**src/rtl/star_delta_xform.sv**
```systemverilog
// Handshaked star<->delta resistor transformer with one shared restoring divider.
// Define STARDELTA_DELTA2STAR_EN to honour mode (delta->star); otherwise every set is star->delta.
module star_delta_xform #(
  parameter int W = 8
) (
  input  logic         clk,
  input  logic         rst,
  input  logic         in_valid,
  output logic         in_ready,
  input  logic         mode,
  input  logic [W-1:0] r_in0,
  input  logic [W-1:0] r_in1,
  input  logic [W-1:0] r_in2,
  output logic         out_valid,
  input  logic         out_ready,
  output logic [W-1:0] r_out0,
  output logic [W-1:0] r_out1,
  output logic [W-1:0] r_out2,
  output logic         err,
  output logic         sat
);

  // Handshake: a transfer happens on a rising edge where valid and ready are both high;
  // in_ready is high only in IDLE, out_valid only in DONE, and DONE holds until out_ready.
  localparam logic [2:0] S_IDLE = 3'd0;
  localparam logic [2:0] S_LOAD = 3'd1;
  localparam logic [2:0] S_DIV  = 3'd2;
  localparam logic [2:0] S_FIN  = 3'd3;
  localparam logic [2:0] S_DONE = 3'd4;

  localparam int CW = $clog2(2 * W);
  localparam logic [CW-1:0] CNT_LAST = CW'(2 * W - 1);
  localparam logic [2*W:0]  RES_MAX  = (2 * W + 1)'((1 << W) - 1);

  logic [2:0]     state;
  logic [W-1:0]   a0, a1, a2;
  logic           mode_r;
  logic [2*W-1:0] prod0, prod1, prod2;
  logic [W+1:0]   dvs0, dvs1, dvs2;
  logic [2*W-1:0] q0, q1, q2;
  logic [2*W-1:0] dvd, quo;
  logic [W+1:0]   rem;
  logic [1:0]     idx;
  logic [CW-1:0]  cnt;

  logic [2*W-1:0] p0, p1, p2;
  logic [W+1:0]   v0, v1, v2;

`ifdef STARDELTA_DELTA2STAR_EN
  logic [W+1:0] s_sum;
  assign s_sum = (W+2)'(a0) + (W+2)'(a1) + (W+2)'(a2);
  logic unused_mode;
  assign unused_mode = 1'b0;
`else
  logic unused_mode;
  assign unused_mode = mode ^ mode_r;
`endif

  // Product/divisor mapping for the three divisions, selected by the captured mode.
  always_comb begin
    p0 = (2*W)'(a0) * (2*W)'(a1);  v0 = (W+2)'(a2);
    p1 = (2*W)'(a1) * (2*W)'(a2);  v1 = (W+2)'(a0);
    p2 = (2*W)'(a2) * (2*W)'(a0);  v2 = (W+2)'(a1);
`ifdef STARDELTA_DELTA2STAR_EN
    if (mode_r) begin
      p0 = (2*W)'(a0) * (2*W)'(a2);
      p1 = (2*W)'(a0) * (2*W)'(a1);
      p2 = (2*W)'(a1) * (2*W)'(a2);
      v0 = s_sum;
      v1 = s_sum;
      v2 = s_sum;
    end
`endif
  end

  // One restoring step; a zero divisor always subtracts, so its quotient is naturally all ones.
  logic [W+1:0] cur_dvs;
  logic [W+2:0] trial, diff;
  logic         qbit;
  always_comb begin
    case (idx)
      2'd0:    cur_dvs = dvs0;
      2'd1:    cur_dvs = dvs1;
      default: cur_dvs = dvs2;
    endcase
    trial = {rem, dvd[2*W-1]};
    diff  = trial - {1'b0, cur_dvs};
    qbit  = (trial >= {1'b0, cur_dvs});
  end

  function automatic logic [2*W:0] form_sum(input logic [W-1:0] x, input logic [W-1:0] y,
                                            input logic [2*W-1:0] q, input logic d2s);
    if (d2s) form_sum = (2*W+1)'(q);
    else     form_sum = (2*W+1)'(x) + (2*W+1)'(y) + (2*W+1)'(q);
  endfunction

  logic           d2s_act;
  logic [2*W:0]   sum0, sum1, sum2;
  logic           z0, z1, z2, ov0, ov1, ov2;
  always_comb begin
`ifdef STARDELTA_DELTA2STAR_EN
    d2s_act = mode_r;
`else
    d2s_act = 1'b0;
`endif
    sum0 = form_sum(a0, a1, q0, d2s_act);
    sum1 = form_sum(a1, a2, q1, d2s_act);
    sum2 = form_sum(a2, a0, q2, d2s_act);
    z0 = (dvs0 == '0);
    z1 = (dvs1 == '0);
    z2 = (dvs2 == '0);
    ov0 = sum0 > RES_MAX;
    ov1 = sum1 > RES_MAX;
    ov2 = sum2 > RES_MAX;
  end

  always_ff @(posedge clk) begin
    if (rst) begin
      state  <= S_IDLE;
      r_out0 <= '0;
      r_out1 <= '0;
      r_out2 <= '0;
      err    <= 1'b0;
      sat    <= 1'b0;
      idx    <= '0;
      cnt    <= '0;
    end else begin
      case (state)
        S_IDLE: if (in_valid) begin
          a0     <= r_in0;
          a1     <= r_in1;
          a2     <= r_in2;
          mode_r <= mode;
          err    <= 1'b0;
          sat    <= 1'b0;
          state  <= S_LOAD;
        end
        S_LOAD: begin
          prod0 <= p0;  prod1 <= p1;  prod2 <= p2;
          dvs0  <= v0;  dvs1  <= v1;  dvs2  <= v2;
          dvd   <= p0;
          rem   <= '0;
          idx   <= '0;
          cnt   <= '0;
          state <= S_DIV;
        end
        S_DIV: begin
          quo <= {quo[2*W-2:0], qbit};
          if (cnt == CNT_LAST) begin
            case (idx)
              2'd0:    q0 <= {quo[2*W-2:0], qbit};
              2'd1:    q1 <= {quo[2*W-2:0], qbit};
              default: q2 <= {quo[2*W-2:0], qbit};
            endcase
            rem <= '0;
            cnt <= '0;
            dvd <= (idx == 2'd0) ? prod1 : prod2;
            idx <= idx + 2'd1;
            if (idx == 2'd2) state <= S_FIN;
          end else begin
            rem <= qbit ? diff[W+1:0] : trial[W+1:0];
            dvd <= {dvd[2*W-2:0], 1'b0};
            cnt <= cnt + 1'b1;
          end
        end
        S_FIN: begin
          // Delta->star with S=0 yields zero outputs rather than a clamped all-ones quotient.
          if (d2s_act && z0) begin
            r_out0 <= '0;
            r_out1 <= '0;
            r_out2 <= '0;
          end else begin
            r_out0 <= ov0 ? RES_MAX[W-1:0] : sum0[W-1:0];
            r_out1 <= ov1 ? RES_MAX[W-1:0] : sum1[W-1:0];
            r_out2 <= ov2 ? RES_MAX[W-1:0] : sum2[W-1:0];
          end
          err   <= z0 | z1 | z2;
          sat   <= (ov0 & ~z0) | (ov1 & ~z1) | (ov2 & ~z2);
          state <= S_DONE;
        end
        S_DONE: if (out_ready) state <= S_IDLE;
        default: state <= S_IDLE;
      endcase
    end
  end

  assign in_ready  = (state == S_IDLE);
  assign out_valid = (state == S_DONE);

endmodule

```
**config.mk**
```make
export PLATFORM = ihp-sg13g2
export DESIGN_NAME = star_delta_xform
export DESIGN_NICKNAME = d
export VERILOG_FILES = /design/src/rtl/star_delta_xform.sv
export SDC_FILE = /design/constraint.sdc
export NUM_CORES = 1
export LEC_CHECK = 0
export BUFFER_PORTS_ARGS = -buffer_cell sg13g2_buf_2
export CAP_MARGIN = 20
export CORE_MARGIN = 20
export CORE_UTILIZATION = 55
export CTS_CLUSTER_SIZE = 4
export DETAILED_ROUTE_END_ITERATION = 16
export MAX_ROUTING_LAYER = Metal4
export PLACE_DENSITY = 0.83
export SLEW_MARGIN = 10
export SYNTH_ARGS = -nofsm -noshare
export SYNTH_HDL_FRONTEND = slang
export SYNTH_SLANG_ARGS = --single-unit
export TNS_END_PERCENT = 10
```
**constraint.sdc**
```tcl
create_clock -name clk -period 2.8 [get_ports clk]
set_input_delay 0.28 -clock clk [delete_from_list [all_inputs] [get_ports clk]]
set_output_delay 0.28 -clock clk [all_outputs]
set_load 0.05 [all_outputs]
```
==> results of run 1 <==
==> kinds of logic after synthesis <==
group,Yosys count,synth area share (%)
simple gates,1015,23.8
xor+xnor,338,13.8
flops,204,28.2
buf+inv,401,9.94
mux,124,6.35
compound gates,636,17.8
other cells,1,0.0205
==> flip-flops by register name (all words and copies together) (netlist names), 8 cells and up <==
name,cells
a0,8
a1,8
a2,8
dvd,16
dvs0,8
dvs1,8
dvs2,8
prod1,16
prod2,16
q0,16
q1,16
q2,16
quo,15
r_out0,8
r_out1,8
r_out2,8
rem,10
==> final cells by class <==
class / instances / area (um^2)
Tie cell: 204 / 1480
Clock buffer: 65 / 2750
Sequential cell: 204 / 10000
Multi-Input combinational cell: 2113 / 22000
Timing Repair Buffer: 587 / 5010
Fill cell: 2943 / 21500
Inverter: 84 / 464
==> cell usage after synthesis (46+ instances only) <==
cell        n
o21ai_1   294
inv_1      80
buf_1     224
and2_1     81
a21oi_1   189
a21o_1     50
dfrbpq_1  204
xnor2_1   266
nand2_1   401
mux2_1    124
nand2b_1   49
a221oi_1   46
nor3_1     48
xor2_1     72
or2_1      48
nor2_1    190
nand3_1    58
a22oi_1    54
==> routing by layer <==
metal,vias up,GRT usage (%),routed length [um]
Metal3,1461,16.6,31700
Metal4,0,1.65,9910
Metal1,10100,-,-
Metal5,-,-,0
Metal2,9386,31.1,41000
==> through the flow <==
step	total power, uW	util [%]	std cells
6_report	24900	66.1	3257
5_1_grt	26400	66.1	3257
4_1_cts	24000	65.0	3203
3_5_place_dp	19100	60.0	3095
3_3_place_gp	18400	59.9	3094
2_1_floorplan	16100	-	2922
==> power by group <==
part | switching (uW) | internal, uW
combinational | 8570 | 6700
sequential | 427 | 4880
clock | 1220 | 3110
==> repair_timing <==
| action | in CTS | in global routing |
|---|---|---|
| gates resized for setup | 34 | 58 |
| pin swaps | 42 | 76 |
| setup buffers | 43 | 55 |
| setup endpoints to repair | 35 | 44 |
==> worst min-delay path by stage <==
stage / startpoint / endpoint / slack, ns / cells after the start
floorplan: prod2[1] / prod2[1] / 0.26 / 2
global placement: prod2[1] / prod2[1] / 0.27 / 2
detailed placement: prod2[7] / prod2[7] / 0.28 / 2
CTS: rst / cnt[0] / 0.08 / 2
global route: rst / cnt[0] / 0.08 / 2
finish: rst / cnt[0] / 0.11 / 2
==> flow_summary.toml, run 1 <==
[synth]
syn_avg_cell_area_um2 = 13.0
number_of_synthesized_register_bits = 204
syn_std_cell_area_um2 = 35400
synth.yosys.warnings = 1
ys_dominant_reg_cell = "dfrbpq_1"
ys_types = 35
post_synth_main_area_contributors = "dfrbpq_1, xnor2_1, nand2_1, o21ai_1, mux2_1"
synth_largest_area_cell = "dfrbpq_1"
synth_top_area_share_pct = 28.2
synth.yosys.seq_area_share_pct = 28.2
syn_inst = 2719

[global_route]
globalRoute.totalOverflow = 0
grt_pass1_wl_mm = 125
vias_in_the_first_global_route = 19100
gr-usage-all-layers_pct = 16.5
largest_net_degree_at_the_start_of_global_routing = 9
antenna_found_initial = 0

[finish]
layout.cell_area.non_filler_um2 = 41800
mostFrequentLayoutCell = "buf_1"
flow.area_growth_from_synthesis_pct = 17.9
commonest_non_fill_non_tap_cells_in_the_layout = "buf_1, nand2_1, o21ai_1"
final_nets = 3283
ratio_of_cells_with_drive_above_1_in_the_final_layout_pct = 8.78
num_antenna_cells = 0

[placed_design]
place_area_um2 = 37900
rd_place_congestion = 0.615
detailed_place_hpwl_mm = 61.2
buffer_ports.inserted = 55
dp_slack_ns = -0.161

[floorplanning]
total_number_of_tap_cells = 0
floorplan.die_area_um2 = 86300
placeableCoreArea_um2 = 63200
rows = 66
width_of_the_chip_um = 294
initial_core_util_pct = 56.1
io_pins = 57
die_h_um = 294

[power]
power-per-cell-area_nw_per_um2 = 596
vdd_drop_max_v = 0.0259
power_leakage_uw = 1.67

[run_status]
failed_checks = "negative setup slack"
run_status = "finished with violations"

[detailed_routing]
wire_length_reported_by_the_detailed_router_mm = 82.6
post_drt_via_cell_ratio = 6.43
detailedRoute.firstIterationViolations = 1698
drc_errors_left = 0
postRouteAntennaNets = 0
detail_route.first_pass.iterations = 5
vias_post_dr = 20900
wl_per_cell_um = 25.4

[timing]
worstMarginPinSlew_ns = 0.454
setup_slack_ns = -0.189
min_period_ns = 2.99
timing.final.crit_share_pct = 107
worst_hold_slack_ns = 0.112
final-max-slew-violation-count = 0
fin_setup_tns_ns = -1.74
finalHoldViolations = 0
achievable-frequency_mhz = 335
finish_stage_setup_viols = 20
slew_headroom_pct = 81.9
number_of_max_fanout_violations_in_the_final_report = 0
rsz0062_at_grt = "true"
clock-skew-final_ns = 0.0131

[worst_setup_path]
worstSetupPathDepth = 19
path_delay_family = "compound AO/OA/AOI/OAI gates"
regToRegEndpoint = "prod2[15]"
timing.rr.start = "a0[4]"
critPathCapture = "prod2[15]"
reg2reg_depth = 19
r2r_slack_ns = -0.19
critical_path.endpoint_type = "flip-flop"
critical_path.max_fanout = 6
crit_path_cell_trace = "nand2_1 -> xnor2_1 -> mux2_1 -> o21ai_1 -> buf_1 -> a21oi_2 -> or3_1 -> nand3_1 -> nand3_1 -> a21o_1 -> o21ai_1 -> buf_2 -> nand3_1 -> a221oi_1 -> o21ai_1 -> buf_1 -> a221oi_1 -> o21ai_1 -> mux2_1"
critPathArrivalTime_ns = 3.21
worst_setup_path_startpoint = "a0[4]"
most_frequent_cell_on_critical_path = "o21ai_1"
cell_at_the_slowest_stage_of_the_critical_path = "dfrbpq_2"
startpoint_type = "flip-flop"
critical_path.n_buffers_inverters = 3
timing.setup.critical_path_class = "flip-flop to flip-flop"
critical_path.max_stage_delay_ns = 0.24
required_ns = 3.02

[clocking]
clock_sinks = 204
tritoncts.num_buffers = 60
cts_tree = "built"
number_of_h_tree_levels = 3
clock_tree.root_cell = "buf_8"
worstSkewPairLatency_ns = 0.34
cts.hold.buffers_added = 0
max-clock-path-buffers = 3
clkTransAtPathRegs_ns = 0.02

[job]
max-cap-violations = 0

[min_path]
hold_path_class = "input port to flip-flop"
Note: power is estimated with default switching activity, not from simulation.
==> inputs of run 2 (changes only) <==
--- a/config.mk
+++ b/config.mk
@@ -7,12 +7,13 @@
 export LEC_CHECK = 0
 export BUFFER_PORTS_ARGS = -buffer_cell sg13g2_buf_2
 export CAP_MARGIN = 20
+export CELL_PAD_IN_SITES_DETAIL_PLACEMENT = 1
+export CELL_PAD_IN_SITES_GLOBAL_PLACEMENT = 2
 export CORE_MARGIN = 20
-export CORE_UTILIZATION = 55
-export CTS_CLUSTER_SIZE = 4
+export CORE_UTILIZATION = 41
 export DETAILED_ROUTE_END_ITERATION = 16
 export MAX_ROUTING_LAYER = Metal4
-export PLACE_DENSITY = 0.83
+export PLACE_DENSITY = 0.91
 export SLEW_MARGIN = 10
 export SYNTH_ARGS = -nofsm -noshare
 export SYNTH_HDL_FRONTEND = slang
==> constraint.sdc (replaced) <==
create_clock -name clk -period 2.9 [get_ports clk]
set_input_delay 0.29 -clock clk [delete_from_list [all_inputs] [get_ports clk]]
set_output_delay 0.29 -clock clk [all_outputs]
set_load 0.05 [all_outputs]
==> run 2 against run 1 <==
The flow still finishes with violations (negative setup slack). Critical path depth rose by 5. Via count fell by 5.2%. Worst hold slack improved by 0.085 ns. Utilization fell by 18 points. Non-clock buffer count rose by 17. Die area rose by 29%. Clock power fell by 41%. Combinational power barely moved. Sequential cell count did not move. Fmax fell by 3.0%. Sequential power fell by 4.1%. Routed wire length rose by 8.1%.
==> flow_summary.toml, run 2 (synthesized netlist as in run 1, its figures left out) <==
[worst_setup_path]
reg2reg_depth = 24
worst_setup_path_startpoint = "a0[2]"
critical_path.endpoint_type = "flip-flop"
critPathCapture = "prod2[13]"
regToRegEndpoint = "prod2[13]"
startpoint_type = "flip-flop"
timing.setup.critical_path_class = "flip-flop to flip-flop"
critPathArrivalTime_ns = 3.22
r2r_slack_ns = -0.18
timing.rr.start = "a0[2]"
critical_path.max_fanout = 8
required_ns = 3.04

[floorplanning]
placeableCoreArea_um2 = 85500
die_h_um = 334
io_pins = 57
total_number_of_tap_cells = 0
floorplan.die_area_um2 = 112000
width_of_the_chip_um = 334
initial_core_util_pct = 41.5
rows = 77

[clocking]
worstSkewPairLatency_ns = 0.27
tritoncts.num_buffers = 31
clock_tree.root_cell = "buf_16"
number_of_h_tree_levels = 2
clock_sinks = 204
max-clock-path-buffers = 3
cts_tree = "built"
clkTransAtPathRegs_ns = 0.03

[placed_design]
buffer_ports.inserted = 55
detailed_place_hpwl_mm = 70.5
placed_cells_incl_taps = 3117
dp_slack_ns = -0.143
place_area_um2 = 38100
rd_place_congestion = 0.604

[detailed_routing]
wire_length_reported_by_the_detailed_router_mm = 89.3
vias_post_dr = 19900
wl_per_cell_um = 27.5
drc_errors_left = 0
wl_metal3_mm = 35.9
length_of_routed_metal4_wiring_mm = 4.51
metal2Wirelength_mm = 48.9
post_drt_via_cell_ratio = 6.12
postRouteAntennaNets = 0
detailedRoute.firstIterationViolations = 1074
detail_route.first_pass.iterations = 5

[run_status]
failed_checks = "negative setup slack"
run_status = "finished with violations"

[finish]
mostFrequentLayoutCell = "buf_1"
layout.cells.non_filler = 3243
num_antenna_cells = 0
ratio_of_cells_with_drive_above_1_in_the_final_layout_pct = 7.86
final_nets = 3271
commonest_non_fill_non_tap_cells_in_the_layout = "buf_1, nand2_1, o21ai_1"
layout.cell_area.non_filler_um2 = 40800
flow.area_growth_from_synthesis_pct = 15.0

[timing]
fin_setup_tns_ns = -0.667
finish_stage_setup_viols = 8
min_period_ns = 3.08
finalHoldViolations = 0
clock-skew-final_ns = 0.0125
setup_slack_ns = -0.183
timing.final.crit_share_pct = 106
slew_headroom_pct = 72.9
final-max-slew-violation-count = 0
achievable-frequency_mhz = 324
number_of_max_fanout_violations_in_the_final_report = 0
rsz0062_at_grt = "true"
worstMarginPinSlew_ns = 0.679

[job]
max-cap-violations = 0

[power]
power-per-cell-area_nw_per_um2 = 556
vdd_drop_max_v = 0.0203
power_leakage_uw = 2.65
post-layout-total-power_uw = 22700

[min_path]
hold_path_depth = 2
hold_path_class = "input port to flip-flop"

[global_route]
antenna_found_initial = 0
grt_pass1_wl_mm = 138
largest_net_degree_at_the_start_of_global_routing = 9
globalRoute.totalOverflow = 0
gr-usage-all-layers_pct = 14.1
vias_in_the_first_global_route = 20200
run 2: changes by cell type in the layout (fill, tap and decap cells not counted), moves of 3 or more:
cell	delta
nand2_1	-8
nor2_1	-3
nand2_2	+8
buf_8	-6
buf_16	-21
buf_4	-3
buf_1	+28
buf_2	-13
nor2_2	+3
run 2: what timing repair did:
action / CTS / global route
pin swaps: 39 / 67
hold buffers: 0 / 0
setup buffers: 78 / 28
gates resized for setup: 45 / 63
endpoints found under the setup margin: 31 / 51
run 2: through the flow:
| step | utilization (%) | hold slack, ns |
|---|---|---|
| global route | 47.7 | 0.165 |
| detailed placement | 44.6 | 0.282 |
| floorplan | - | 0.260 |
| finish | 47.7 | 0.197 |
| global placement | 44.6 | 0.272 |
| CTS | 47.2 | 0.152 |
run 2: where the power goes:
| part | switching [uW] | total, uW | internal [uW] |
|---|---|---|---|
| combinational | 8460 | 15000 | 6560 |
| sequential | 384 | 5090 | 4700 |
| clock | 905 | 2570 | 1660 |
run 2: worst min-delay path by stage:
stage                  start  endpoint
finish                   rst  state[2]
global route             rst  state[2]
CTS                      rst  state[2]
detailed placement  prod2[9]  prod2[9]
global placement    prod2[1]  prod2[1]
floorplan           prod2[1]  prod2[1]
run 2: per-layer routing:
layer	track usage (%)	part of all wire, %	vias up
Metal1	-	-	10100
Metal2	26.6	55	9187
Metal3	14.9	40	600
Metal4	0.574	5.1	0
Metal5	-	0	-
run 2: layout make-up:
cell class              instances  area (um^2)
tie cells                     204         1480
repair buffers                604         5210
flip-flops and latches        204        10000
fillers                      6398        44700
clock inverters                 1         10.9
clock buffers                  33         1500
multi-input cells            2113        22100
inverters                      84          464
run 2: critical path: stages (launching register included):
cell and delay (ns):
dfrbpq_2 0.20, buf_8 0.09, buf_16 0.08, buf_1 0.07, inv_2 0.05, a21oi_1 0.05, a221oi_1 0.24, buf_1 0.14
xnor2_1 0.12, or3_1 0.12, nand4_1 0.11, buf_2 0.12, a21oi_2 0.08, o21ai_1 0.08, buf_1 0.09, a21o_1 0.12
o21ai_1 0.15, nand3_1 0.14, a221oi_1 0.24, buf_2 0.15, o21ai_1 0.10, buf_1 0.10, mux2_1 0.14, a21o_1 0.11
nand3_1 0.07
==> inputs of run 3 (changes only) <==
--- a/config.mk
+++ b/config.mk
@@ -14,6 +14,7 @@
 export DETAILED_ROUTE_END_ITERATION = 16
 export MAX_ROUTING_LAYER = Metal4
 export PLACE_DENSITY = 0.91
+export SKIP_CTS_REPAIR_TIMING = 1
 export SLEW_MARGIN = 10
 export SYNTH_ARGS = -nofsm -noshare
 export SYNTH_HDL_FRONTEND = slang
==> run 3 against run 2 <==
The run still ends with negative setup slack unresolved. Worst hold slack got worse by 0.0016 ns. Largest cell class unchanged. First-iteration DRC count decreased by 9.9%. Highest routed layer unchanged. Final cell count decreased by 1.1%. Global-route usage decreased by 0.50 points. Die area unchanged. Sequential power about the same.
==> flow_summary.toml, run 3 (synthesized netlist as in run 1, its figures left out) <==
[run_status]
run_status = "finished with violations"
failed_checks = "negative setup slack"

[power]
power_leakage_uw = 2.67
power-per-cell-area_nw_per_um2 = 555
vdd_drop_max_v = 0.0265
post-layout-total-power_uw = 22500

[finish]
ratio_of_cells_with_drive_above_1_in_the_final_layout_pct = 7.61
num_antenna_cells = 0
layout.cell_area.non_filler_um2 = 40400
flow.area_growth_from_synthesis_pct = 14.1
final_nets = 3234
mostFrequentLayoutCell = "buf_1"
commonest_non_fill_non_tap_cells_in_the_layout = "buf_1, nand2_1, o21ai_1"

[detailed_routing]
postRouteAntennaNets = 0
wl_metal3_mm = 35.3
detailedRoute.firstIterationViolations = 968
post_drt_via_cell_ratio = 6.08
length_of_routed_metal4_wiring_mm = 3.42
wl_per_cell_um = 27.0
drc_errors_left = 0
detail_route.first_pass.iterations = 5
metal2Wirelength_mm = 47.7
wire_length_reported_by_the_detailed_router_mm = 86.4
vias_post_dr = 19500

[placed_design]
detailed_place_hpwl_mm = 70.5
buffer_ports.inserted = 55
place_area_um2 = 38100
rd_place_congestion = 0.604

[clocking]
max-clock-path-buffers = 3
clock_tree.root_cell = "buf_16"
clkTransAtPathRegs_ns = 0.03
tritoncts.num_buffers = 31
number_of_h_tree_levels = 2
clock_sinks = 204
cts_tree = "built"
worstSkewPairLatency_ns = 0.27

[floorplanning]
floorplan.die_area_um2 = 112000
width_of_the_chip_um = 334
placeableCoreArea_um2 = 85500
io_pins = 57
rows = 77
initial_core_util_pct = 41.5
die_h_um = 334
total_number_of_tap_cells = 0

[worst_setup_path]
cell_at_the_slowest_stage_of_the_critical_path = "a221oi_1"
crit_path_cell_trace = "buf_8 -> buf_16 -> and2_2 -> buf_1 -> a221oi_1 -> buf_2 -> xor2_1 -> nand2_2 -> nand4_1 -> a21oi_1 -> o21ai_1 -> a21o_1 -> o21ai_1 -> nand3_1 -> a221oi_1 -> buf_2 -> o21ai_1 -> buf_1 -> mux2_1 -> a21o_1 -> nand3_1"
startpoint_type = "flip-flop"
most_frequent_cell_on_critical_path = "o21ai_1"
critical_path.n_buffers_inverters = 6
critPathArrivalTime_ns = 3.16
critical_path.max_fanout = 7
timing.setup.critical_path_class = "flip-flop to flip-flop"
required_ns = 3.04
critical_path.max_stage_delay_ns = 0.23
path_delay_family = "compound AO/OA/AOI/OAI gates"
critical_path.endpoint_type = "flip-flop"

[min_path]
hold_path_class = "input port to flip-flop"

[timing]
rsz0062_at_grt = "true"
slew_headroom_pct = 72.7
clock-skew-final_ns = 0.0137
finish_stage_setup_viols = 8
final-max-slew-violation-count = 0
setup_slack_ns = -0.124
worstMarginPinSlew_ns = 0.685
number_of_max_fanout_violations_in_the_final_report = 0
finalHoldViolations = 0
achievable-frequency_mhz = 331
min_period_ns = 3.02
timing.final.crit_share_pct = 104
fin_setup_tns_ns = -0.516

[global_route]
largest_net_degree_at_the_start_of_global_routing = 9
vias_in_the_first_global_route = 19700
antenna_found_initial = 0
gr-usage-all-layers_pct = 13.6
globalRoute.totalOverflow = 0
grt_pass1_wl_mm = 133

[job]
max-cap-violations = 0
-- run 3: per-layer routing --
layer	GRT usage [%]	vias up	part of all wire, %
Metal1	-	9984	-
Metal2	25.7	8976	55
Metal3	14.7	529	41
Metal4	0.205	0	4.0
Metal5	-	-	0
-- run 3: worst register-to-register path: cells and delay by family, from the launching register on --
family	cells	stage delay (ns)
AOI/OAI and AO/OA	8	1.24
buffers and inverters	6	0.65
and+or+nand+nor	5	0.56
DFF	1	0.19
muxes	1	0.14
xor gates and xnor gates	1	0.12
-- run 3: power by group --
part	internal, uW	switching, uW
Combinational	6510	8290
Clock	1660	904
Sequential	4700	386
Total	12900	9580
-- run 3: worst paths after layout --
path | cells past startpoint | from | endpoint | slack (ns)
worst max-delay path | 21 | a0[3] | prod2[13] | -0.12
worst min-delay path | 2 | rst | state[2] | 0.20
worst max register to register | 21 | a0[3] | prod2[13] | -0.12
worst min register to register | 2 | rem[3] | rem[3] | 0.28
-- run 3: stage by stage --
stage	std cells	hold WS [ns]	setup slack, ns	utilization (%)
floorplan	2922	0.260	0.240	-
global placement	3117	0.272	0.000144	44.6
detailed placement	3117	0.282	-0.143	44.6
CTS	3151	0.152	-0.155	46.3
global route	3206	0.165	-0.303	47.3
finish	3206	0.195	-0.124	47.3
-- run 3: layout make-up --
cell class	count	area, um^2
clock inverter	1	10.9
timing repair buffer	567	4890
inverter	84	464
sequential	204	10000
tie	204	1480
clock buffer	33	1500
fill	6403	45100
multi-input combinational	2113	22100
